The PDK used here is ASAP7 with modified .lib files: the timing, capacitance and power values were changed, while the .lef, .gds and wire RC files are unchanged. All results below are for the modified .lib, and differ from what the original PDK gives.

File: src/rtl/mem_port_arbiter_pkg.sv
// -----------------------------------------------------------------------------
// mem_port_arbiter_pkg
//   Shared definitions for the unified memory-port arbiter: FSM state codes,
//   transaction owner encoding and the fetch-word select helper.
// -----------------------------------------------------------------------------
package mem_port_arbiter_pkg;

    // FSM state codes (plain constants so legacy code can share them).
    localparam logic [1:0] ARB_IDLE    = 2'd0;
    localparam logic [1:0] ARB_IF_WAIT = 2'd1;
    localparam logic [1:0] ARB_D_WAIT  = 2'd2;

    // Which requester a grant / in-flight transaction belongs to.
    typedef enum logic [1:0] {
        OWN_NONE = 2'd0,
        OWN_IF   = 2'd1,
        OWN_DATA = 2'd2
    } mem_owner_e;

    // A fetch returns one 32-bit instruction out of the 64-bit memory beat;
    // address bit 2 picks the half.
    function automatic logic [31:0] select_word(input logic hi, input logic [63:0] rdata);
        return hi ? rdata[63:32] : rdata[31:0];
    endfunction

endpackage

File: src/rtl/mem_arb_grant.sv
// -----------------------------------------------------------------------------
// mem_arb_grant
//   Combinational grant decision (DATA first, IF forced after STARVE_LIMIT
//   consecutive DATA grants while IF waits) plus the registered streak counter.
//   Ports:
//     clk, rstn       clock / async active-low reset
//     if_req_valid    fetch requester is asking
//     d_req_valid     data requester is asking
//     handshake       a request was accepted by memory this cycle
//     owner           owner of the accepted request (valid with handshake)
//     grant           requester that would be granted this cycle
// -----------------------------------------------------------------------------
module mem_arb_grant
    import mem_port_arbiter_pkg::*;
#(
    parameter int STARVE_LIMIT = 4
) (
    input  logic       clk,
    input  logic       rstn,
    input  logic       if_req_valid,
    input  logic       d_req_valid,
    input  logic       handshake,
    input  logic [1:0] owner,
    output logic [1:0] grant
);

    localparam int                  STREAK_W = $clog2(STARVE_LIMIT + 1);
    localparam logic [STREAK_W-1:0] LIMIT    = STREAK_W'(STARVE_LIMIT);

    logic [STREAK_W-1:0] streak_q, streak_d;
    logic                if_starved;

    assign if_starved = if_req_valid && (streak_q == LIMIT);

    // NOTE: every signal driven in always_comb gets a default first so no
    // path leaves it unassigned and no latch is inferred.
    always_comb begin
        grant = OWN_NONE;
        if (d_req_valid && !if_starved) begin
            grant = OWN_DATA;
        end else if (if_req_valid) begin
            grant = OWN_IF;
        end
    end

    // The streak only measures DATA wins while IF is actually waiting, so it
    // resets whenever IF stops asking.
    always_comb begin
        streak_d = streak_q;
        if (!if_req_valid) begin
            streak_d = '0;
        end else if (handshake && owner == OWN_IF) begin
            streak_d = '0;
        end else if (handshake && owner == OWN_DATA && streak_q != LIMIT) begin
            streak_d = streak_q + 1'b1;
        end
    end

    // NOTE: state registers use non-blocking assignments so every flop
    // samples the pre-edge value of its peers.
    always_ff @(posedge clk or negedge rstn) begin
        if (!rstn) begin
            streak_q <= '0;
        end else begin
            streak_q <= streak_d;
        end
    end

endmodule

File: src/rtl/mem_port_arbiter.sv
// -----------------------------------------------------------------------------
// mem_port_arbiter
//   Shares one memory port between instruction fetch (IF) and load/store
//   (DATA). One transaction outstanding at a time; responses are routed back
//   to the owner, fetch responses can be dropped on redirect, and responses
//   with no owner raise a sticky stray_rsp flag.
//   Ports:
//     clk, rstn                    clock / async active-low reset
//     if_req_* / if_rsp_*          fetch request / 32-bit instruction response
//     if_flush                     drop the in-flight fetch response
//     d_req_* / d_rsp_*            load/store request / response
//     mem_req_* / mem_rsp_*        unified memory port
//     stray_rsp                    sticky: response arrived while idle
// -----------------------------------------------------------------------------
module mem_port_arbiter
    import mem_port_arbiter_pkg::*;
#(
    parameter int ADDR_W       = 64,
    parameter int DATA_W       = 64,
    parameter int STARVE_LIMIT = 4
) (
    input  logic                clk,
    input  logic                rstn,

    input  logic                if_req_valid,
    input  logic [ADDR_W-1:0]   if_req_addr,
    output logic                if_req_ready,
    input  logic                if_flush,
    output logic                if_rsp_valid,
    output logic [31:0]         if_rsp_inst,

    input  logic                d_req_valid,
    input  logic                d_req_we,
    input  logic [ADDR_W-1:0]   d_req_addr,
    input  logic [DATA_W-1:0]   d_req_wdata,
    input  logic [DATA_W/8-1:0] d_req_wmask,
    output logic                d_req_ready,
    output logic                d_rsp_valid,
    output logic [DATA_W-1:0]   d_rsp_rdata,

    output logic                mem_req_valid,
    output logic                mem_req_we,
    output logic [ADDR_W-1:0]   mem_req_addr,
    output logic [DATA_W-1:0]   mem_req_wdata,
    output logic [DATA_W/8-1:0] mem_req_wmask,
    input  logic                mem_req_ready,
    input  logic                mem_rsp_valid,
    input  logic [DATA_W-1:0]   mem_rsp_rdata,

    output logic                stray_rsp
);

    logic [1:0] state_q, state_d;
    logic       drop_q, drop_d;     // in-flight fetch was flushed
    logic       hi_q, hi_d;         // latched fetch address bit 2
    logic       stray_q, stray_d;
    logic [1:0] grant;
    logic       handshake;

    assign handshake = (state_q == ARB_IDLE) && (grant != OWN_NONE) && mem_req_ready;
    assign stray_rsp = stray_q;

    mem_arb_grant #(
        .STARVE_LIMIT (STARVE_LIMIT)
    ) u_grant (
        .clk          (clk),
        .rstn         (rstn),
        .if_req_valid (if_req_valid),
        .d_req_valid  (d_req_valid),
        .handshake    (handshake),
        .owner        (grant),
        .grant        (grant)
    );

    always_comb begin
        state_d       = state_q;
        drop_d        = drop_q;
        hi_d          = hi_q;
        stray_d       = stray_q;
        mem_req_valid = 1'b0;
        mem_req_we    = 1'b0;
        mem_req_addr  = '0;
        mem_req_wdata = '0;
        mem_req_wmask = '0;
        if_req_ready  = 1'b0;
        d_req_ready   = 1'b0;
        if_rsp_valid  = 1'b0;
        if_rsp_inst   = '0;
        d_rsp_valid   = 1'b0;
        d_rsp_rdata   = '0;

        // Outputs are held quiet for the whole reset, not just after it.
        if (rstn) begin
            case (state_q)
                ARB_IDLE: begin
                    if (grant == OWN_DATA) begin
                        mem_req_valid = 1'b1;
                        mem_req_we    = d_req_we;
                        mem_req_addr  = d_req_addr;
                        mem_req_wdata = d_req_wdata;
                        mem_req_wmask = d_req_wmask;
                        d_req_ready   = mem_req_ready;
                    end else if (grant == OWN_IF) begin
                        mem_req_valid = 1'b1;
                        mem_req_addr  = if_req_addr;
                        if_req_ready  = mem_req_ready;
                    end
                    if (handshake) begin
                        if (grant == OWN_IF) begin
                            state_d = ARB_IF_WAIT;
                            hi_d    = if_req_addr[2];
                        end else begin
                            state_d = ARB_D_WAIT;
                        end
                    end
                    if (mem_rsp_valid) begin
                        stray_d = 1'b1;
                    end
                end
                ARB_IF_WAIT: begin
                    if (mem_rsp_valid) begin
                        // A flush in the response cycle drops it too.
                        if (!drop_q && !if_flush) begin
                            if_rsp_valid = 1'b1;
                            if_rsp_inst  = select_word(hi_q, 64'(mem_rsp_rdata));
                        end
                        state_d = ARB_IDLE;
                        drop_d  = 1'b0;
                    end else if (if_flush) begin
                        drop_d = 1'b1;
                    end
                end
                ARB_D_WAIT: begin
                    if (mem_rsp_valid) begin
                        d_rsp_valid = 1'b1;
                        d_rsp_rdata = mem_rsp_rdata;
                        state_d     = ARB_IDLE;
                    end
                end
                default: begin
                    state_d = ARB_IDLE;
                end
            endcase
        end
    end

    // NOTE: only control state is reset; a transaction in flight at reset is
    // simply abandoned because the FSM returns to IDLE.
    always_ff @(posedge clk or negedge rstn) begin
        if (!rstn) begin
            state_q <= ARB_IDLE;
            drop_q  <= 1'b0;
            hi_q    <= 1'b0;
            stray_q <= 1'b0;
        end else begin
            state_q <= state_d;
            drop_q  <= drop_d;
            hi_q    <= hi_d;
            stray_q <= stray_d;
        end
    end

endmodule

File: config.mk
export PLATFORM = asap7
export DESIGN_NAME = mem_port_arbiter
export DESIGN_NICKNAME = d
export VERILOG_FILES = /design/src/rtl/mem_port_arbiter_pkg.sv /design/src/rtl/mem_arb_grant.sv /design/src/rtl/mem_port_arbiter.sv
export SDC_FILE = /design/constraint.sdc
export NUM_CORES = 1
export LEC_CHECK = 0
export ABC_AREA = 1
export BUFFER_PORTS_ARGS = -buffer_cell BUFx2_ASAP7_75t_R
export CAP_MARGIN = 20
export CORE_MARGIN = 2
export CORE_UTILIZATION = 36
export CORNER = WC
export CTS_BUF_LIST = BUFx2_ASAP7_75t_R
export CTS_CLUSTER_DIAMETER = 30
export DETAILED_ROUTE_END_ITERATION = 10
export GPL_TIMING_DRIVEN = 0
export HOLD_SLACK_MARGIN = 6.0
export PLACE_DENSITY_LB_ADDON = 0.25
export SETUP_SLACK_MARGIN = 2.0
export SLEW_MARGIN = 20
export SYNTH_ARGS = -nofsm -noshare
export SYNTH_HDL_FRONTEND = slang
export SYNTH_SLANG_ARGS = --single-unit
export TNS_END_PERCENT = 30
export WC_NLDM_LIB_FILES = /design/modified/asap7sc7p5t_AO_RVT_SS_nldm_211120.lib /design/modified/asap7sc7p5t_INVBUF_RVT_SS_nldm_220122.lib /design/modified/asap7sc7p5t_OA_RVT_SS_nldm_211120.lib /design/modified/asap7sc7p5t_SIMPLE_RVT_SS_nldm_211120.lib /design/modified/asap7sc7p5t_SEQ_RVT_SS_nldm_220123.lib
File: constraint.sdc
# times in ps, capacitances in fF
create_clock -name clk -period 290 [get_ports clk]
set_clock_uncertainty 10 [all_clocks]
set_input_delay 58 -clock clk [delete_from_list [all_inputs] [get_ports clk]]
set_output_delay 58 -clock clk [all_outputs]
set_load 2 [all_outputs]
File: asap7_excerpts/config.mk
# Excerpt of asap7/config.mk
# The design's config.mk overrides what is set with ?=.
export DONT_USE_CELLS          = *x1p*_ASAP7* *xp*_ASAP7*
export DONT_USE_CELLS          += SDF* ICG*
export MIN_ROUTING_LAYER       ?= M2
export MIN_CLK_ROUTING_LAYER   ?= M4
export MAX_ROUTING_LAYER       ?= M7
File: asap7_excerpts/tech.lef
# Excerpt of asap7/lef/asap7_tech_1x_201209.lef
LAYER M1
  TYPE ROUTING ;
  DIRECTION VERTICAL ;
  PITCH 0.036 ;
  WIDTH 0.018 ;
END M1
LAYER M2
  TYPE ROUTING ;
  DIRECTION HORIZONTAL ;
  WIDTH 0.018 ;
  PITCH 0.045 0.036 ;
END M2
LAYER M3
  TYPE ROUTING ;
  DIRECTION VERTICAL ;
  PITCH 0.036 ;
  WIDTH 0.018 ;
END M3
LAYER M4
  TYPE ROUTING ;
  DIRECTION HORIZONTAL ;
  PITCH 0.048 ;
  WIDTH 0.024 ;
END M4
LAYER M5
  TYPE ROUTING ;
  DIRECTION VERTICAL ;
  PITCH 0.048 ;
  WIDTH 0.024 ;
END M5
LAYER M6
  TYPE ROUTING ;
  DIRECTION HORIZONTAL ;
  PITCH 0.064 ;
  WIDTH 0.032 ;
END M6
LAYER M7
  TYPE ROUTING ;
  DIRECTION VERTICAL ;
  PITCH 0.064 ;
  WIDTH 0.032 ;
  TYPE ROUTING ;
  DIRECTION VERTICAL ;
END M7
# Excerpt of asap7/lef/asap7sc7p5t_28_R_1x_220121a.lef
SITE asap7sc7p5t
  CLASS CORE ;
  SIZE 0.054 BY 0.270 ;
END asap7sc7p5t
File: asap7_excerpts/setRC.tcl
# Excerpt of asap7/setRC.tcl
# Resistance in kohm and capacitance in fF, per um of wire. Final timing uses extracted values instead.
set_layer_rc -layer M2 -resistance 4.62311E-02 -capacitance 1.84542E-01
set_layer_rc -layer M3 -resistance 3.63251E-02 -capacitance 1.53955E-01
set_layer_rc -layer M4 -resistance 2.03083E-02 -capacitance 1.89434E-01
set_layer_rc -layer M5 -resistance 1.93005E-02 -capacitance 1.71593E-01
set_layer_rc -layer M6 -resistance 1.18619E-02 -capacitance 1.76146E-01
set_layer_rc -layer M7 -resistance 1.25311E-02 -capacitance 1.47030E-01
set_wire_rc -signal -resistance 3.23151E-02 -capacitance 1.73323E-01
set_wire_rc -clock -resistance 5.13971E-02 -capacitance 1.44549E-01
File: asap7_excerpts/modified/cells.lib
/* modified .lib (not the original values) */
/* An excerpt, not the whole library; the values are the modified ones that the flow read. It holds,
   for a selection of cell families, the type with the most instances after synthesis of run 1. It
   also covers part of the worst setup path after layout of run 1. Delay tables are given for some
   arcs of that path, cut to the rows and columns near its slews and loads. Further tables are
   examples, with their first few index points only. Units and nominal conditions, the same in each
   file, are given once. Everything else is left out. */
/* /design/modified/asap7sc7p5t_AO_RVT_SS_nldm_211120.lib (modified) */
library (asap7sc7p5t_AO_RVT_SS_nldm_211120) {
  delay_model : table_lookup;
  capacitive_load_unit (1,ff);
  leakage_power_unit : "1pW";
  time_unit : "1ps";
  voltage_unit : "1V";
  input_threshold_pct_fall : 50;
  input_threshold_pct_rise : 50;
  nom_voltage : 0.63;
  output_threshold_pct_fall : 50;
  output_threshold_pct_rise : 50;
  slew_lower_threshold_pct_fall : 10;
  slew_lower_threshold_pct_rise : 10;
  slew_upper_threshold_pct_fall : 90;
  slew_upper_threshold_pct_rise : 90;
  lu_table_template (delay_template_7x7_x1) {
    variable_1 : input_net_transition;
    variable_2 : total_output_net_capacitance;
  }
  power_lut_template (power_template_7x7_x1) {
    variable_1 : input_transition_time;
    variable_2 : total_output_net_capacitance;
  }
  cell (AOI21x1_ASAP7_75t_R) {
    area : 0.11664;
    leakage_power () {
      value : 1555.54;
    }
    pin (Y) {
      direction : output;
      function : "(!A1 * !B) + (!A2 * !B)";
      timing () {
        related_pin : "A1";
        timing_sense : negative_unate;
        timing_type : combinational;
        cell_rise (delay_template_7x7_x1) {
          index_1 ("5, 10");
          index_2 ("0.36, 0.72, 1.44");
          values ( \
            "9.15382, 11.0221, 14.6192", \
            "10.0574, 11.9392, 15.5884" \
          );
        }
      }
      internal_power () {
        related_pin : "B";
        when : "(!A1 * !A2)";
        rise_power (power_template_7x7_x1) {
          index_1 ("5, 10");
          index_2 ("0.36, 0.72");
          values ( \
            "0.208678, 0.211233", \
            "0.205082, 0.206437" \
          );
        }
      }
    }
    pin (A1) {
      direction : input;
      capacitance : 1.36917;
    }
    pin (A2) {
      direction : input;
      capacitance : 1.17752;
    }
    pin (B) {
      direction : input;
      capacitance : 1.41825;
    }
  }
}
/* /design/modified/asap7sc7p5t_INVBUF_RVT_SS_nldm_220122.lib (modified) */
library (asap7sc7p5t_INVBUF_RVT_SS_nldm_211120) {
  lu_table_template (delay_template_7x7_x1) {
    variable_1 : input_net_transition;
    variable_2 : total_output_net_capacitance;
  }
  power_lut_template (power_template_7x7_x1) {
    variable_1 : input_transition_time;
    variable_2 : total_output_net_capacitance;
  }
  cell (BUFx3_ASAP7_75t_R) {
    area : 0.08748;
    pin (Y) {
      direction : output;
      function : "A";
      timing () {
        related_pin : "A";
        timing_sense : positive_unate;
        timing_type : combinational;
        cell_rise (delay_template_7x7_x1) {
          index_1 ("10, 20, 40");
          index_2 ("5.76, 11.52, 23.04");
          values ( \
            "26.7398, 36.7356, 56.3343", \
            "29.6818, 39.6742, 59.2751", \
            "34.9893, 44.9746, 64.6019" \
          );
        }
      }
    }
    pin (A) {
      direction : input;
      capacitance : 0.858052;
    }
  }
  cell (BUFx6f_ASAP7_75t_R) {
    area : 0.1458;
    leakage_power () {
      value : 3451.2;
    }
    pin (Y) {
      direction : output;
      function : "A";
    }
    pin (A) {
      direction : input;
      capacitance : 1.63409;
    }
  }
  cell (INVx1_ASAP7_75t_R) {
    area : 0.04374;
    leakage_power () {
      value : 516.225;
    }
    pin (Y) {
      direction : output;
      function : "!A";
      internal_power () {
        related_pin : "A";
        rise_power (power_template_7x7_x1) {
          index_1 ("5, 10, 20");
          index_2 ("0.72, 1.44");
          values ( \
            "0.112178, 0.113909", \
            "0.108971, 0.111439", \
            "0.105297, 0.107003" \
          );
        }
      }
    }
    pin (A) {
      direction : input;
      capacitance : 0.659793;
    }
  }
  cell (INVx3_ASAP7_75t_R) {
    area : 0.0729;
    pin (Y) {
      direction : output;
      function : "!A";
      timing () {
        related_pin : "A";
        timing_sense : negative_unate;
        timing_type : combinational;
        cell_fall (delay_template_7x7_x1) {
          index_1 ("20, 40");
          index_2 ("2.88, 5.76, 11.52");
          values ( \
            "12.3727, 16.6102, 24.6285", \
            "16.785, 22.5537, 31.2531" \
          );
        }
      }
    }
    pin (A) {
      direction : input;
      capacitance : 1.87207;
    }
  }
}
/* /design/modified/asap7sc7p5t_OA_RVT_SS_nldm_211120.lib (modified) */
library (asap7sc7p5t_OA_RVT_SS_nldm_211120) {
  lu_table_template (delay_template_7x7_x1) {
    variable_1 : input_net_transition;
    variable_2 : total_output_net_capacitance;
  }
  cell (OAI21x1_ASAP7_75t_R) {
    area : 0.11664;
    leakage_power () {
      value : 1565.55;
    }
    pin (Y) {
      direction : output;
      function : "(!A1 * !A2) + (!B)";
      timing () {
        related_pin : "A1";
        timing_sense : negative_unate;
        timing_type : combinational;
        cell_rise (delay_template_7x7_x1) {
          index_1 ("5, 10, 20");
          index_2 ("0.72, 1.44, 2.88");
          values ( \
            "16.9256, 22.1629, 32.4768", \
            "18.5056, 23.7181, 34.1061", \
            "21.8942, 27.1198, 37.5268" \
          );
        }
      }
    }
    pin (A1) {
      direction : input;
      capacitance : 1.14135;
    }
    pin (A2) {
      direction : input;
      capacitance : 0.970547;
    }
    pin (B) {
      direction : input;
      capacitance : 1.29599;
    }
  }
}
/* /design/modified/asap7sc7p5t_SIMPLE_RVT_SS_nldm_211120.lib (modified) */
library (asap7sc7p5t_SIMPLE_RVT_SS_nldm_211120) {
  lu_table_template (delay_template_7x7_x1) {
    variable_1 : input_net_transition;
    variable_2 : total_output_net_capacitance;
  }
  power_lut_template (power_template_7x7_x1) {
    variable_1 : input_transition_time;
    variable_2 : total_output_net_capacitance;
  }
  cell (AND4x1_ASAP7_75t_R) {
    area : 0.10206;
    leakage_power () {
      value : 719.368;
    }
    pin (Y) {
      direction : output;
      function : "(A * B * C * D)";
      timing () {
        related_pin : "A";
        timing_sense : positive_unate;
        timing_type : combinational;
        cell_rise (delay_template_7x7_x1) {
          index_1 ("5, 10, 20");
          index_2 ("0.72, 1.44, 2.88");
          values ( \
            "33.6971, 39.2996, 48.8068", \
            "34.5902, 40.1728, 49.609", \
            "36.6086, 42.196, 51.6453" \
          );
        }
      }
    }
    pin (A) {
      direction : input;
      capacitance : 0.591775;
    }
    pin (B) {
      direction : input;
      capacitance : 0.546707;
    }
    pin (C) {
      direction : input;
      capacitance : 0.542821;
    }
    pin (D) {
      direction : input;
      capacitance : 0.563335;
    }
  }
  cell (NAND2x1_ASAP7_75t_R) {
    area : 0.08748;
    leakage_power () {
      value : 499.751;
    }
    pin (Y) {
      direction : output;
      function : "(!A) + (!B)";
      internal_power () {
        related_pin : "B";
        rise_power (power_template_7x7_x1) {
          index_1 ("5, 10, 20");
          index_2 ("0.72, 1.44, 2.88");
          values ( \
            "0.153286, 0.15808, 0.161568", \
            "0.14699, 0.152994, 0.157152", \
            "0.142102, 0.14534, 0.151402" \
          );
        }
      }
    }
    pin (A) {
      direction : input;
      capacitance : 1.08213;
    }
    pin (B) {
      direction : input;
      capacitance : 1.0816;
    }
  }
  cell (NAND2x2_ASAP7_75t_R) {
    area : 0.1458;
    pin (Y) {
      direction : output;
      function : "(!A) + (!B)";
      timing () {
        related_pin : "B";
        timing_sense : negative_unate;
        timing_type : combinational;
        cell_rise (delay_template_7x7_x1) {
          index_1 ("10, 20");
          index_2 ("2.88, 5.76, 11.52, 23.04");
          values ( \
            "13.4315, 19.9966, 33.0474, 58.9357", \
            "15.7472, 22.467, 35.5505, 61.4572" \
          );
        }
      }
    }
    pin (A) {
      direction : input;
      capacitance : 2.09573;
    }
    pin (B) {
      direction : input;
      capacitance : 2.23581;
    }
  }
  cell (NOR2x1_ASAP7_75t_R) {
    area : 0.08748;
    leakage_power () {
      value : 770.942;
    }
    pin (Y) {
      direction : output;
      function : "(!A * !B)";
      timing () {
        related_pin : "A";
        timing_sense : negative_unate;
        timing_type : combinational;
        cell_rise (delay_template_7x7_x1) {
          index_1 ("5, 10, 20");
          index_2 ("0.72, 1.44, 2.88");
          values ( \
            "15.0603, 20.0824, 30.017", \
            "16.8229, 21.8823, 31.8577", \
            "19.8744, 24.9715, 35.0077" \
          );
        }
      }
    }
    pin (A) {
      direction : input;
      capacitance : 1.09064;
    }
    pin (B) {
      direction : input;
      capacitance : 1.10856;
    }
  }
  cell (OR3x1_ASAP7_75t_R) {
    area : 0.08748;
    leakage_power () {
      value : 480.696;
    }
    pin (Y) {
      direction : output;
      function : "(A) + (B) + (C)";
      timing () {
        related_pin : "C";
        timing_sense : positive_unate;
        timing_type : combinational;
        cell_rise (delay_template_7x7_x1) {
          index_1 ("10, 20, 40, 80");
          index_2 ("0.72, 1.44");
          values ( \
            "15.1808, 18.5493", \
            "17.5722, 20.9363", \
            "21.755, 25.1393", \
            "27.4879, 30.9029" \
          );
        }
      }
    }
    pin (A) {
      direction : input;
      capacitance : 0.763359;
    }
    pin (B) {
      direction : input;
      capacitance : 0.710155;
    }
    pin (C) {
      direction : input;
      capacitance : 0.710879;
    }
  }
  cell (TIEHIx1_ASAP7_75t_R) {
    area : 0.04374;
    leakage_power () {
      value : 0.451408;
    }
    pin (H) {
      direction : output;
      function : "1";
    }
  }
  cell (XOR2x2_ASAP7_75t_R) {
    area : 0.16038;
    leakage_power () {
      value : 1349.53;
    }
    pin (Y) {
      direction : output;
      function : "(A * !B) + (!A * B)";
      timing () {
        related_pin : "A";
        timing_sense : positive_unate;
        timing_type : combinational;
        when : "!B";
        cell_rise (delay_template_7x7_x1) {
          index_1 ("5, 10, 20");
          index_2 ("1.44, 2.88, 5.76");
          values ( \
            "35.9602, 42.6069, 54.0591", \
            "37.5459, 44.1783, 55.6224", \
            "40.2773, 46.9096, 58.3353" \
          );
        }
      }
    }
    pin (A) {
      direction : input;
      capacitance : 0.89809;
    }
    pin (B) {
      direction : input;
      capacitance : 0.955225;
    }
  }
}
/* /design/modified/asap7sc7p5t_SEQ_RVT_SS_nldm_220123.lib (modified) */
library (asap7sc7p5t_SEQ_RVT_SS_nldm_220123) {
  lu_table_template (delay_template_7x7) {
    variable_1 : input_net_transition;
    variable_2 : total_output_net_capacitance;
  }
  cell (DFFASRHQNx1_ASAP7_75t_R) {
    area : 0.37908;
    leakage_power () {
      value : 1962.15;
    }
    pin (QN) {
      direction : output;
      function : "IQN";
      timing () {
        related_pin : "CLK";
        timing_sense : non_unate;
        timing_type : rising_edge;
        cell_fall (delay_template_7x7) {
          index_1 ("10, 20, 40, 80");
          index_2 ("2.88, 5.76");
          values ( \
            "70.8525, 84.6116", \
            "73.3201, 87.0853", \
            "77.9525, 91.7083", \
            "85.358, 99.1278" \
          );
        }
      }
    }
    pin (CLK) {
      direction : input;
      capacitance : 0.538138;
    }
    pin (D) {
      direction : input;
      capacitance : 0.654486;
    }
    pin (RESETN) {
      direction : input;
      capacitance : 0.872991;
    }
    pin (SETN) {
      direction : input;
      capacitance : 1.27275;
    }
    ff (IQN,IQNN) {
      clear : "!SETN";
      clocked_on : "CLK";
      next_state : "!D";
      preset : "!RESETN";
    }
  }
}
# results with the modified .lib
# ---- The excerpt's cells in the synthesized netlist of run 1
# cell_type n area_um2
set synth_cell_usage {}
lappend synth_cell_usage {NAND2x1 242 21.170}
lappend synth_cell_usage {INVx1 193 8.442}
lappend synth_cell_usage {OR3x1 74 6.474}
lappend synth_cell_usage {AOI21x1 66 7.698}
lappend synth_cell_usage {NAND2x2 31 4.520}
lappend synth_cell_usage {BUFx6f 17 2.479}
lappend synth_cell_usage {BUFx3 10 0.875}
lappend synth_cell_usage {DFFASRHQNx1 8 3.033}
lappend synth_cell_usage {AND4x1 3 0.306}
lappend synth_cell_usage {XOR2x2 2 0.321}
lappend synth_cell_usage {OAI21x1 2 0.233}
lappend synth_cell_usage {NOR2x1 1 0.087}
lappend synth_cell_usage {TIEHIx1 1 0.044}
lappend synth_cell_usage {{other types (12)} 141 11.868}
lappend synth_cell_usage {total 791 67.549}

# ---- Worst setup path after layout of run 1, arc by arc
# With extracted wires. A load is pins plus wire; the timer also models wire resistance, so a delay can differ from the table's value at that load.
dict set report layout_launch {
  path_kind {register to output}
  launch_clock_arrival_ps 46.7
}
# cell_type arc edge_in_out wire_delay_in_ps input_slew_ps load_cap_fF cell_delay_ps t_out_ps
set layout_arcs {}
lappend layout_arcs {DFFASRHQNx1 CLK->QN rise->fall 0.0 22.0 4.10 79.5 126.2}
lappend layout_arcs {BUFx3 A->Y fall->fall 0.3 49.7 2.21 32.7 159.2}
lappend layout_arcs {NAND2x2 A->Y fall->rise 0.2 12.9 3.88 17.9 177.3}
lappend layout_arcs {INVx3 A->Y rise->fall 0.2 26.7 3.67 15.0 192.6}
lappend layout_arcs {NAND2x2 B->Y fall->rise 0.3 16.4 6.11 22.0 214.8}
lappend layout_arcs {BUFx6f A->Y rise->rise 0.5 45.8 8.01 31.7 247.0}
lappend layout_arcs {BUFx3 A->Y rise->rise 0.4 21.0 8.13 33.5 280.9}
lappend layout_arcs {OR3x1 C->Y rise->rise 0.9 36.8 1.37 24.1 305.8}
lappend layout_arcs {INVx2 A->Y rise->fall 0.1 17.2 0.99 9.0 314.9}
lappend layout_arcs {BUFx2 A->Y fall->fall 0.1 8.0 3.53 27.4 342.5}
dict set report layout_capture {
  arrival_ps 343.3
  t_required_ps 222.0
  setup_slack_ps -121.3
}

# results with the modified .lib
==> reports/qor.yml, run 1 <==
status:
  outcome: "finished with violations"
  failed_checks: "negative setup slack"
global_route:
  grt_pass1_vias: 7967
  grt_max_degree: 15
  grt_usage: 0.1298
  grt_overflow: 0
  grt_first_pass_wirelength_mm: 5.014
timing:
  setup_viol: 238
  tightestPinTransition_ps: 101.3
  setup_slack_ps: -121.3
  finalMaxSlewViolations: 0
  layout_min_cycle_time_ps: 411.3
  hold_viol: 0
  worst_hold_slack_ps: 17.22
  post-route-period-util: 1.418
  fin_tns_setup_ps: -25096
  rsz0062_at_grt: "yes"
  fmax_mhz: 2431
  slew_headroom: 0.6833
pwr:
  power_density_mw_per_mm2: 7860
  p_clk_frac: 0.023
  power_frac_seq: 0.051
  peakVddDrop_mv: 2.771
  power.total_mw: 0.9472
  p_leak_nw: 1229
  sw_frac_of_total: 0.4991
  p_comb_frac: 0.926
  power.internal_mw: 0.4732
  p_sw_mw: 0.4728
layout:
  nFillCells: 1081
  nets: 1618
  syn_to_final_growth_pct: 78.39
  final_area_um2: 120.5
  drive_above_1_share: 0.5856
  layout_commonest_cell: "BUFx2"
  final_cell_mix: "BUFx2, NAND2x1, BUFx3"
  num_antenna_cells: 0
route:
  ant_nets: 0
  vias: 8424
  totalWireLength_mm: 3.607
  drc: 0
  routedWlPerCell_um: 2.498
  via_per_inst: 5.834
  drt_iter0_drc: 89
  dr.pass1.iters: 4
placed_design:
  post-dp-hpwl_mm: 3.130
  portBuffers: 510
  place_area_um2: 109.2
  gp_congestion: 0.6245
  preCtsSetupSlack_ps: -94.94
clock_tree:
  clock_path_buffers: 2
  cts_tree: "done"
  clock_latency_ps: 47
  cts.clk_slew.worst_paths_ps: 22
  clkSinkCount: 8
  cts_buffers: 3
  cts_max_level: 1
  clockRootBuffer: "BUFx2"
  cts_hold_buffers: 0
critical_path:
  critPathLaunchType: "flop"
  reg2reg_depth: 8
  arrival_ps: 343
  crit_fanout: 10
  timing.rr.end: "hi_q"
  r2r_start: "u_grant.streak_q[2]"
  endpoint_kind: "output pin"
  reg2reg_slack_ps: 3
  startpoint: "state_q[1]"
  crit_required_ps: 222
  worstSetupPathType: "flop to output pin"
yosys:
  synth.avg_cell_area_um2: 0.08540
  async_reset_ff_frac: 1.000
  synth.cell_area_um2: 67.55
  synthDistinctLibCells: 25
  ys_seq_elements: 8
  synth_top_area_frac: 0.3134
  yosys-top-cells-area: "NAND2x1, INVx1, AOI21x1, OR3x1, NAND2x2"
  ys_seq_area_frac: 0.04490
  synth_ff_type: "DFFASRHQNx1"
  yosys.area.top_type: "NAND2x1"
  yosysWarningCount: 1
  netlist_instances: 791
floorplanning:
  core_area_um2: 183.7
  ios: 511
  die_w_um: 17.70
  die_h_um: 17.70
  die-area_um2: 313.2
  initial_core_util: 0.3677
  fp-row-count: 50
job:
  cap_violations: 0
worst_hold_path:
  hold_class: "input port to async pin"
## layer usage
| metal | part of all wire | global-route usage | wire, um |
|---|---|---|---|
| M7 | 0 | 0 | 0 |
| M3 | 0.39 | 0.2244 | 1421 |
| M6 | 0 | 0 | 0 |
| M5 | 0.15 | 0.1039 | 529 |
| M4 | 0.18 | 0.1117 | 658 |
| M2 | 0.28 | 0.2113 | 998 |
## power groups by stage
stage          Clock (mW)  Combinational, mW  Sequential, mW
5_1_grt            0.0231              0.908          0.0490
4_1_cts            0.0221              0.835          0.0492
3_5_place_dp            0              0.740          0.0547
3_3_place_gp            0              0.738          0.0546
6_report           0.0217              0.877          0.0486
2_1_floorplan           0              0.490          0.0535
## Yosys cell counts (2+ instances only)
cell type / instances
AND4x1: 3
BUFx12f: 6
INVx2: 66
OAI21x1: 2
BUFx4f: 4
BUFx3: 10
AOI21x1: 66
OR3x1: 74
NAND3x1: 5
INVx1: 193
BUFx2: 16
DFFASRHQNx1: 8
OR2x2: 4
NAND2x1: 242
NAND2x2: 31
BUFx6f: 17
AO21x1: 35
XOR2x2: 2
## what timing repair did
action	CTS	global route
pin swaps	14	7
resized for setup	203	97
setup endpoints to repair	239	240
setup buffers	17	8
cloned	6	4
## metrics by stage
step	std cells	utilization
2_1_floorplan	798	-
3_3_place_gp	1408	0.5943
3_5_place_dp	1408	0.5943
4_1_cts	1432	0.6379
5_1_grt	1444	0.6560
6_report	1444	0.6560
## worst max path at each step
stage	end	depth (start not counted)	slack, ps
global route	mem_req_addr[14]	9	-134
global placement	d_rsp_rdata[42]	8	-94
detailed placement	d_rsp_rdata[43]	8	-95
floorplan	if_rsp_inst[10]	6	-41
CTS	mem_req_addr[2]	10	-119
finish	mem_req_wdata[17]	9	-121
## worst max-delay path: stages (launching register included)
cell         delay (ps)
DFFASRHQNx1          79
BUFx3                33
NAND2x2              18
INVx3                15
NAND2x2              22
BUFx6f               32
BUFx3                34
OR3x1                24
INVx2                 9
BUFx2                27
## registers in the layout (all words and copies together), names as in the netlist
| name | count |
|---|---|
| u_grant.streak_q | 3 |
| state_q | 2 |
| drop_q | 1 |
| hi_q | 1 |
| stray_rsp | 1 |
## area by class of cell
class	count	area (um^2)	share of cell area
clock buffers	3	0.2187	0.001815
well taps	100	2.916	0.02420
flip-flops and latches	8	3.033	0.02517
multi-input cells	469	48.01	0.3984
plain buffers	52	9.083	0.07538
tie cells	8	0.3499	0.002904
inverters	259	12.89	0.1070
repair buffers	545	44.00	0.3652
## cells by family after synthesis
| family | Yosys count | share of synthesized area |
|---|---|---|
| and+or+nand+nor | 362 | 0.5021 |
| xor gates and xnor gates | 2 | 0.004749 |
| other | 1 | 0.0006475 |
| buffers and inverters | 313 | 0.2808 |
| AOI/OAI and AO/OA | 105 | 0.1668 |
| DFF | 8 | 0.04490 |
No activity file was read; power rests on OpenSTA's default activity.
==> run 2: changes to the inputs <==
--- a/config.mk
+++ b/config.mk
@@ -6,18 +6,18 @@
 export NUM_CORES = 1
 export LEC_CHECK = 0
 export ABC_AREA = 1
-export BUFFER_PORTS_ARGS = -buffer_cell BUFx2_ASAP7_75t_R
 export CAP_MARGIN = 20
-export CORE_MARGIN = 2
-export CORE_UTILIZATION = 36
+export CORE_AREA = 2 2 15.6 15.8
 export CORNER = WC
 export CTS_BUF_LIST = BUFx2_ASAP7_75t_R
 export CTS_CLUSTER_DIAMETER = 30
 export DETAILED_ROUTE_END_ITERATION = 10
+export DIE_AREA = 0 0 17.6 17.8
+export DONT_BUFFER_PORTS = 1
 export GPL_TIMING_DRIVEN = 0
 export HOLD_SLACK_MARGIN = 6.0
 export PLACE_DENSITY_LB_ADDON = 0.25
-export SETUP_SLACK_MARGIN = 2.0
+export SETUP_SLACK_MARGIN = 20.0
 export SLEW_MARGIN = 20
 export SYNTH_ARGS = -nofsm -noshare
 export SYNTH_HDL_FRONTEND = slang
# results with the modified .lib
==> reports/qor.yml, run 2 (synthesis results as in run 1) <==
status:
  outcome: "finished with violations"
  failed_checks: "negative setup slack"
global_route:
  grt_pass1_vias: 6043  # -24%
  grt_max_degree: 11  # -4
  grt_overflow: 0  # unchanged
  grt_usage: 0.1057  # -0.02410
  grt_first_pass_wirelength_mm: 4.034  # -20%
critical_path:
  endpoint_kind: "output pin"
  reg2reg_slack_ps: 6  # +3 ps
  r2r_start: "u_grant.streak_q[1]"
  worstSetupPathType: "flop to output pin"
  timing.rr.end: "state_q[1]"
  critPathLaunchType: "flop"
  crit_fanout: 10  # unchanged
  arrival_ps: 318  # -25 ps
  reg2reg_depth: 7  # -1
  crit_required_ps: 222  # about the same
pwr:
  p_leak_nw: 678.2  # -45%
  peakVddDrop_mv: 2.574  # -7.1%
  power_density_mw_per_mm2: 9002  # +15%
  power.total_mw: 0.7080  # -25%
layout:
  nets: 1105  # -32%
  regArea_um2: 3.033  # unchanged
  drive_above_1_share: 0.3815  # -0.2041
  num_antenna_cells: 0  # unchanged
  top_regs: "u_grant.streak_q: 3 flops, state_q: 2 flops"
  syn_to_final_growth_pct: 16.43
  final_area_um2: 78.64  # -35%
  layout_commonest_cell: "NAND2x1"
  multi_input_area_um2: 46.82  # -2.5%
  largest_register_ffs: 3  # unchanged
  nFillCells: 1031  # -4.6%
  top_register: "u_grant.streak_q"
  final_cell_mix: "NAND2x1, INVx2, INVx1"
clock_tree:
  cts_tree: "done"
  clock_path_buffers: 2  # unchanged
  clockRootBuffer: "BUFx2"
  cts_max_level: 1  # unchanged
  clock_latency_ps: 46  # about the same
  cts_buffers: 3  # unchanged
  cts.clk_slew.worst_paths_ps: 20  # -2 ps
  clkSinkCount: 8  # unchanged
timing:
  layout_min_cycle_time_ps: 386.1  # -25.24 ps
  fmax_mhz: 2590  # +6.5%
  worst_hold_slack_ps: 9.919  # -7.304 ps
  setup_slack_ps: -96.07  # +25.24 ps
  slew_headroom: 0.7361  # +0.05280
  hold_viol: 0  # unchanged
  post-route-period-util: 1.331  # -0.08703
  rsz0062_at_grt: "yes"
  fin_tns_setup_ps: -19929  # +5167 ps
  tightestPinTransition_ps: 84.44  # -16.90 ps
  finalMaxSlewViolations: 0  # unchanged
  setup_viol: 237  # -0.42%
route:
  totalWireLength_mm: 2.993  # -17%
  drt_iter0_drc: 76  # -15%
  routedWlPerCell_um: 3.215  # +29%
  dr.pass1.iters: 4  # unchanged
  dr_wl_m4_um: 650  # -1.2%
  vias: 6165  # -27%
  ant_nets: 0  # unchanged
  wl_m3_mm: 1.059  # -25%
  drt-m2-wl_um: 779  # -22%
  drc: 0  # unchanged
  via_per_inst: 6.622  # +14%
floorplanning:
  initial_core_util: 0.3706  # +0.002942
  die-area_um2: 313.3  # about the same
  die_h_um: 17.80  # +0.58%
  ios: 511  # unchanged
  fp-row-count: 50  # unchanged
  core_area_um2: 182.3  # -0.79%
  die_w_um: 17.60  # -0.55%
placed_design:
  place_area_um2: 72.00  # -34%
  preCtsSetupSlack_ps: -65.43  # +29.52 ps
  post-dp-hpwl_mm: 2.683  # -14%
  gp_congestion: 0.6249  # about the same
  portBuffers: 0  # -100%
worst_hold_path:
  hold_class: "input port to async pin"
job:
  cap_violations: 0  # unchanged
[run 2: worst max path at each step]
stage,startpoint,end,slack (ps),depth (start not counted)
2_1_floorplan,state_q[0],if_rsp_inst[10],-41,6
3_3_place_gp,state_q[1],mem_req_wdata[49],-63,7
3_5_place_dp,state_q[1],mem_req_wdata[50],-65,7
4_1_cts,state_q[0],if_rsp_inst[27],-99,7
5_1_grt,u_grant.streak_q[2],mem_req_addr[32],-109,8
6_report,state_q[0],if_rsp_inst[3],-96,7
[run 2: layout make-up]
| class | instances | area share |
|---|---|---|
| Tap cell | 100 | 0.03708 |
| Multi-Input combinational cell | 469 | 0.5953 |
| Clock buffer | 3 | 0.002781 |
| Tie cell | 8 | 0.004449 |
| Timing Repair Buffer | 31 | 0.03949 |
| Inverter | 259 | 0.1756 |
| Sequential cell | 8 | 0.03856 |
| Buffer | 53 | 0.1068 |
[run 2: what timing repair did]
item / in CTS / in global routing
pin swaps: 28 / 23
hold buffers: 1 / 0
setup buffers: 18 / 7
endpoints found under the hold margin: 8 / 0
gates resized for setup: 128 / 19
setup endpoints to repair: 241 / 242
gates cloned: 4 / 1
[run 2: routing by layer]
layer  vias to the layer above  part of all wire  global-route usage
M4                         363              0.22              0.1087
M3                         713              0.35              0.1704
M5                          10              0.17             0.09175
M2                        2752              0.26              0.1633
M1                        2325                 -                   -
M6                           2            0.0020            0.001983
M7                           -                 0                   0
[run 2: power breakdown]
part / internal (mW) / leakage (nW) / total, mW / switching (mW)
clock network: 0.0113 / 1.73 / 0.0214 / 0.0100
registers: 0.0420 / 8.61 / 0.0484 / 0.00641
logic: 0.249 / 668 / 0.638 / 0.388
[run 2: critical path, stage by stage, from the launching register on]
cell and delay [ps]:
DFFASRHQNx1 74, BUFx3 32, INVx4 12, NAND2x2 10
OR4x2 63, BUFx6f 34, AO21x1 30, INVx2 15
[run 2: stage by stage]
step,utilization,cells
after floorplan,-,798
after global placement,0.3950,898
after detailed placement,0.3950,898
after CTS,0.4246,923
after global routing,0.4315,931
final,0.4315,931
==> run 3: changes to the inputs <==
--- a/config.mk
+++ b/config.mk
@@ -7,12 +7,12 @@
 export LEC_CHECK = 0
 export ABC_AREA = 1
 export CAP_MARGIN = 20
-export CORE_AREA = 2 2 15.6 15.8
+export CORE_AREA = 1.2 1.2 16.5 16.7
 export CORNER = WC
 export CTS_BUF_LIST = BUFx2_ASAP7_75t_R
 export CTS_CLUSTER_DIAMETER = 30
 export DETAILED_ROUTE_END_ITERATION = 10
-export DIE_AREA = 0 0 17.6 17.8
+export DIE_AREA = 0 0 17.7 17.9
 export DONT_BUFFER_PORTS = 1
 export GPL_TIMING_DRIVEN = 0
 export HOLD_SLACK_MARGIN = 6.0
# results with the modified .lib
==> reports/qor.yml, run 3 (synthesis results as in run 1) <==
placed_design:
  place_area_um2: 72.35  # +0.49%
  portBuffers: 0  # unchanged
  post-dp-hpwl_mm: 2.306  # -14%
  preCtsSetupSlack_ps: -69.49  # -4.061 ps
  dp_cells: 910  # +1.3%
  gp_congestion: 0.5836  # -6.6%
worst_hold_path:
  hold_class: "input port to async pin"
critical_path:
  worstSetupPathType: "flop to output pin"
  critPathLaunchType: "flop"
  endpoint_kind: "output pin"
  reg2reg_depth: 6  # -1
  crit_required_ps: 222  # about the same
  crit_fanout: 10  # unchanged
  arrival_ps: 322  # +4 ps
floorplanning:
  die-area_um2: 316.8  # +1.1%
  die_w_um: 17.70  # +0.57%
  core_area_um2: 230.2  # +26%
  initial_core_util: 0.2934  # -0.07726
  ios: 511  # unchanged
  die_h_um: 17.90  # +0.56%
  fp-row-count: 56  # +12%
clock_tree:
  cts_tree: "done"
  cts_max_level: 1  # unchanged
  cts_buffers: 3  # unchanged
  clockRootBuffer: "BUFx2"
  clock_latency_ps: 47  # about the same
  cts.clk_slew.worst_paths_ps: 23  # +2 ps
  clock_path_buffers: 2  # unchanged
  clkSinkCount: 8  # unchanged
timing:
  fmax_mhz: 2562  # -1.1%
  layout_min_cycle_time_ps: 390.4  # +4.283 ps
  hold_viol: 0  # unchanged
  post-route-period-util: 1.346  # +0.01477
  finalMaxSlewViolations: 0  # unchanged
  rsz0062_at_grt: "yes"
  setup_viol: 237  # unchanged
  tightestPinTransition_ps: 83.84  # -0.6026 ps
  setup_slack_ps: -100.4  # -4.283 ps
  slew_headroom: 0.7380  # +0.001883
  fin_tns_setup_ps: -20806  # -876.4 ps
global_route:
  grt_usage: 0.09196  # -0.01374
  grt_overflow: 0  # unchanged
  grt_first_pass_wirelength_mm: 3.662  # -9.2%
  grt_pass1_vias: 5891  # -2.5%
  grt_max_degree: 11  # unchanged
route:
  drt_iter0_drc: 76  # unchanged
  vias: 6201  # +0.58%
  drc: 0  # unchanged
  dr.pass1.iters: 3  # -1
  ant_nets: 0  # unchanged
  dr_wl_m4_um: 489  # -25%
  wl_m3_um: 994  # -6.1%
  totalWireLength_mm: 2.665  # -11%
  routedWlPerCell_um: 2.829  # -12%
  via_per_inst: 6.583  # -0.59%
  drt-m2-wl_um: 798  # +2.4%
layout:
  layout_commonest_cell: "NAND2x1"
  syn_to_final_growth_pct: 16.71
  nets: 1104  # -0.090%
  top_register: "u_grant.streak_q"
  drive_above_1_share: 0.3892  # +0.007689
  top_regs: "u_grant.streak_q: 3 flops, state_q: 2 flops"
  largest_register_ffs: 3  # unchanged
  nFillCells: 1204  # +17%
  final_cell_mix: "NAND2x1, INVx2, INVx1"
  fin_cells: 942  # +1.2%
  num_antenna_cells: 0  # unchanged
  final_area_um2: 78.83  # +0.24%
pwr:
  power_density_mw_per_mm2: 8903  # -1.1%
  power.total_mw: 0.7019  # -0.86%
  peakVddDrop_mv: 2.622  # +1.9%
  p_leak_nw: 682.6  # +0.66%
status:
  failed_checks: "negative setup slack"
  outcome: "finished with violations"
job:
  cap_violations: 0  # unchanged
[run 3: cell types whose count changed in the layout (fill, tap and decap cells not counted), sizes merged]
cell	change
BUF	-1
[run 3: path summary, 6_finish.rpt]
check | startpoint | endpoint | slack (ps)
setup / recovery | u_grant.streak_q[2] | mem_req_addr[42] | -100
setup reg to reg | u_grant.streak_q[1] | hi_q | 9
hold reg to reg | stray_rsp | stray_rsp | 54
max in group asynchronous | rstn | u_grant.streak_q[1] | 245
min in group clk | if_req_addr[2] | hi_q | 9
hold / removal | rstn | stray_rsp | 7
[run 3: repair_timing]
| action | CTS | global route |
|---|---|---|
| cloned | 3 | 4 |
| hold buffers | 1 | 0 |
| hold endpoints to repair | 8 | 0 |
| pin swaps | 44 | 7 |
| gates resized for setup | 79 | 70 |
| setup buffers | 13 | 8 |
| setup endpoints to repair | 241 | 241 |
[run 3: cell type report]
| type | count | area, um^2 | share of cell area |
|---|---|---|---|
| plain buffers | 54 | 8.165 | 0.1036 |
| clock buffers | 3 | 0.2187 | 0.002774 |
| inverters | 259 | 13.91 | 0.1764 |
| multi-input cells | 469 | 46.98 | 0.5959 |
| flip-flops and latches | 8 | 3.033 | 0.03847 |
| well taps | 112 | 3.266 | 0.04143 |
| tie cells | 8 | 0.3499 | 0.004439 |
| repair buffers | 29 | 2.916 | 0.03699 |
[run 3: routing by layer]
metal,vias to the layer above,track usage
M1,2323,-
M2,2875,0.1653
M3,672,0.1518
M4,325,0.08106
M5,4,0.06352
M6,2,0
M7,-,0
[run 3: critical path, stage by stage, from the launching register on]
cell and delay [ps]:
DFFASRHQNx1 70, INVx2 20, NAND2x1 14, OAI21x1 37, INVx2 29, BUFx12f 32
BUFx12f 31, NAND2x2 14, AOI21x1 18
[run 3: through the flow]
step | hold WS (ps) | util
after detailed placement | 29.71 | 0.3142
after CTS | 7.880 | 0.3307
after floorplan | 29.07 | -
final | 7.409 | 0.3424
after global placement | 29.76 | 0.3142
after global routing | 7.142 | 0.3424
[run 3: where the power goes]
part	leakage (nW)	total (mW)	switching, mW	internal, mW
clock	1.73	0.0220	0.0106	0.0114
sequential	8.61	0.0472	0.00521	0.0419
combinational	672	0.633	0.387	0.245
total	683	0.702	0.403	0.298
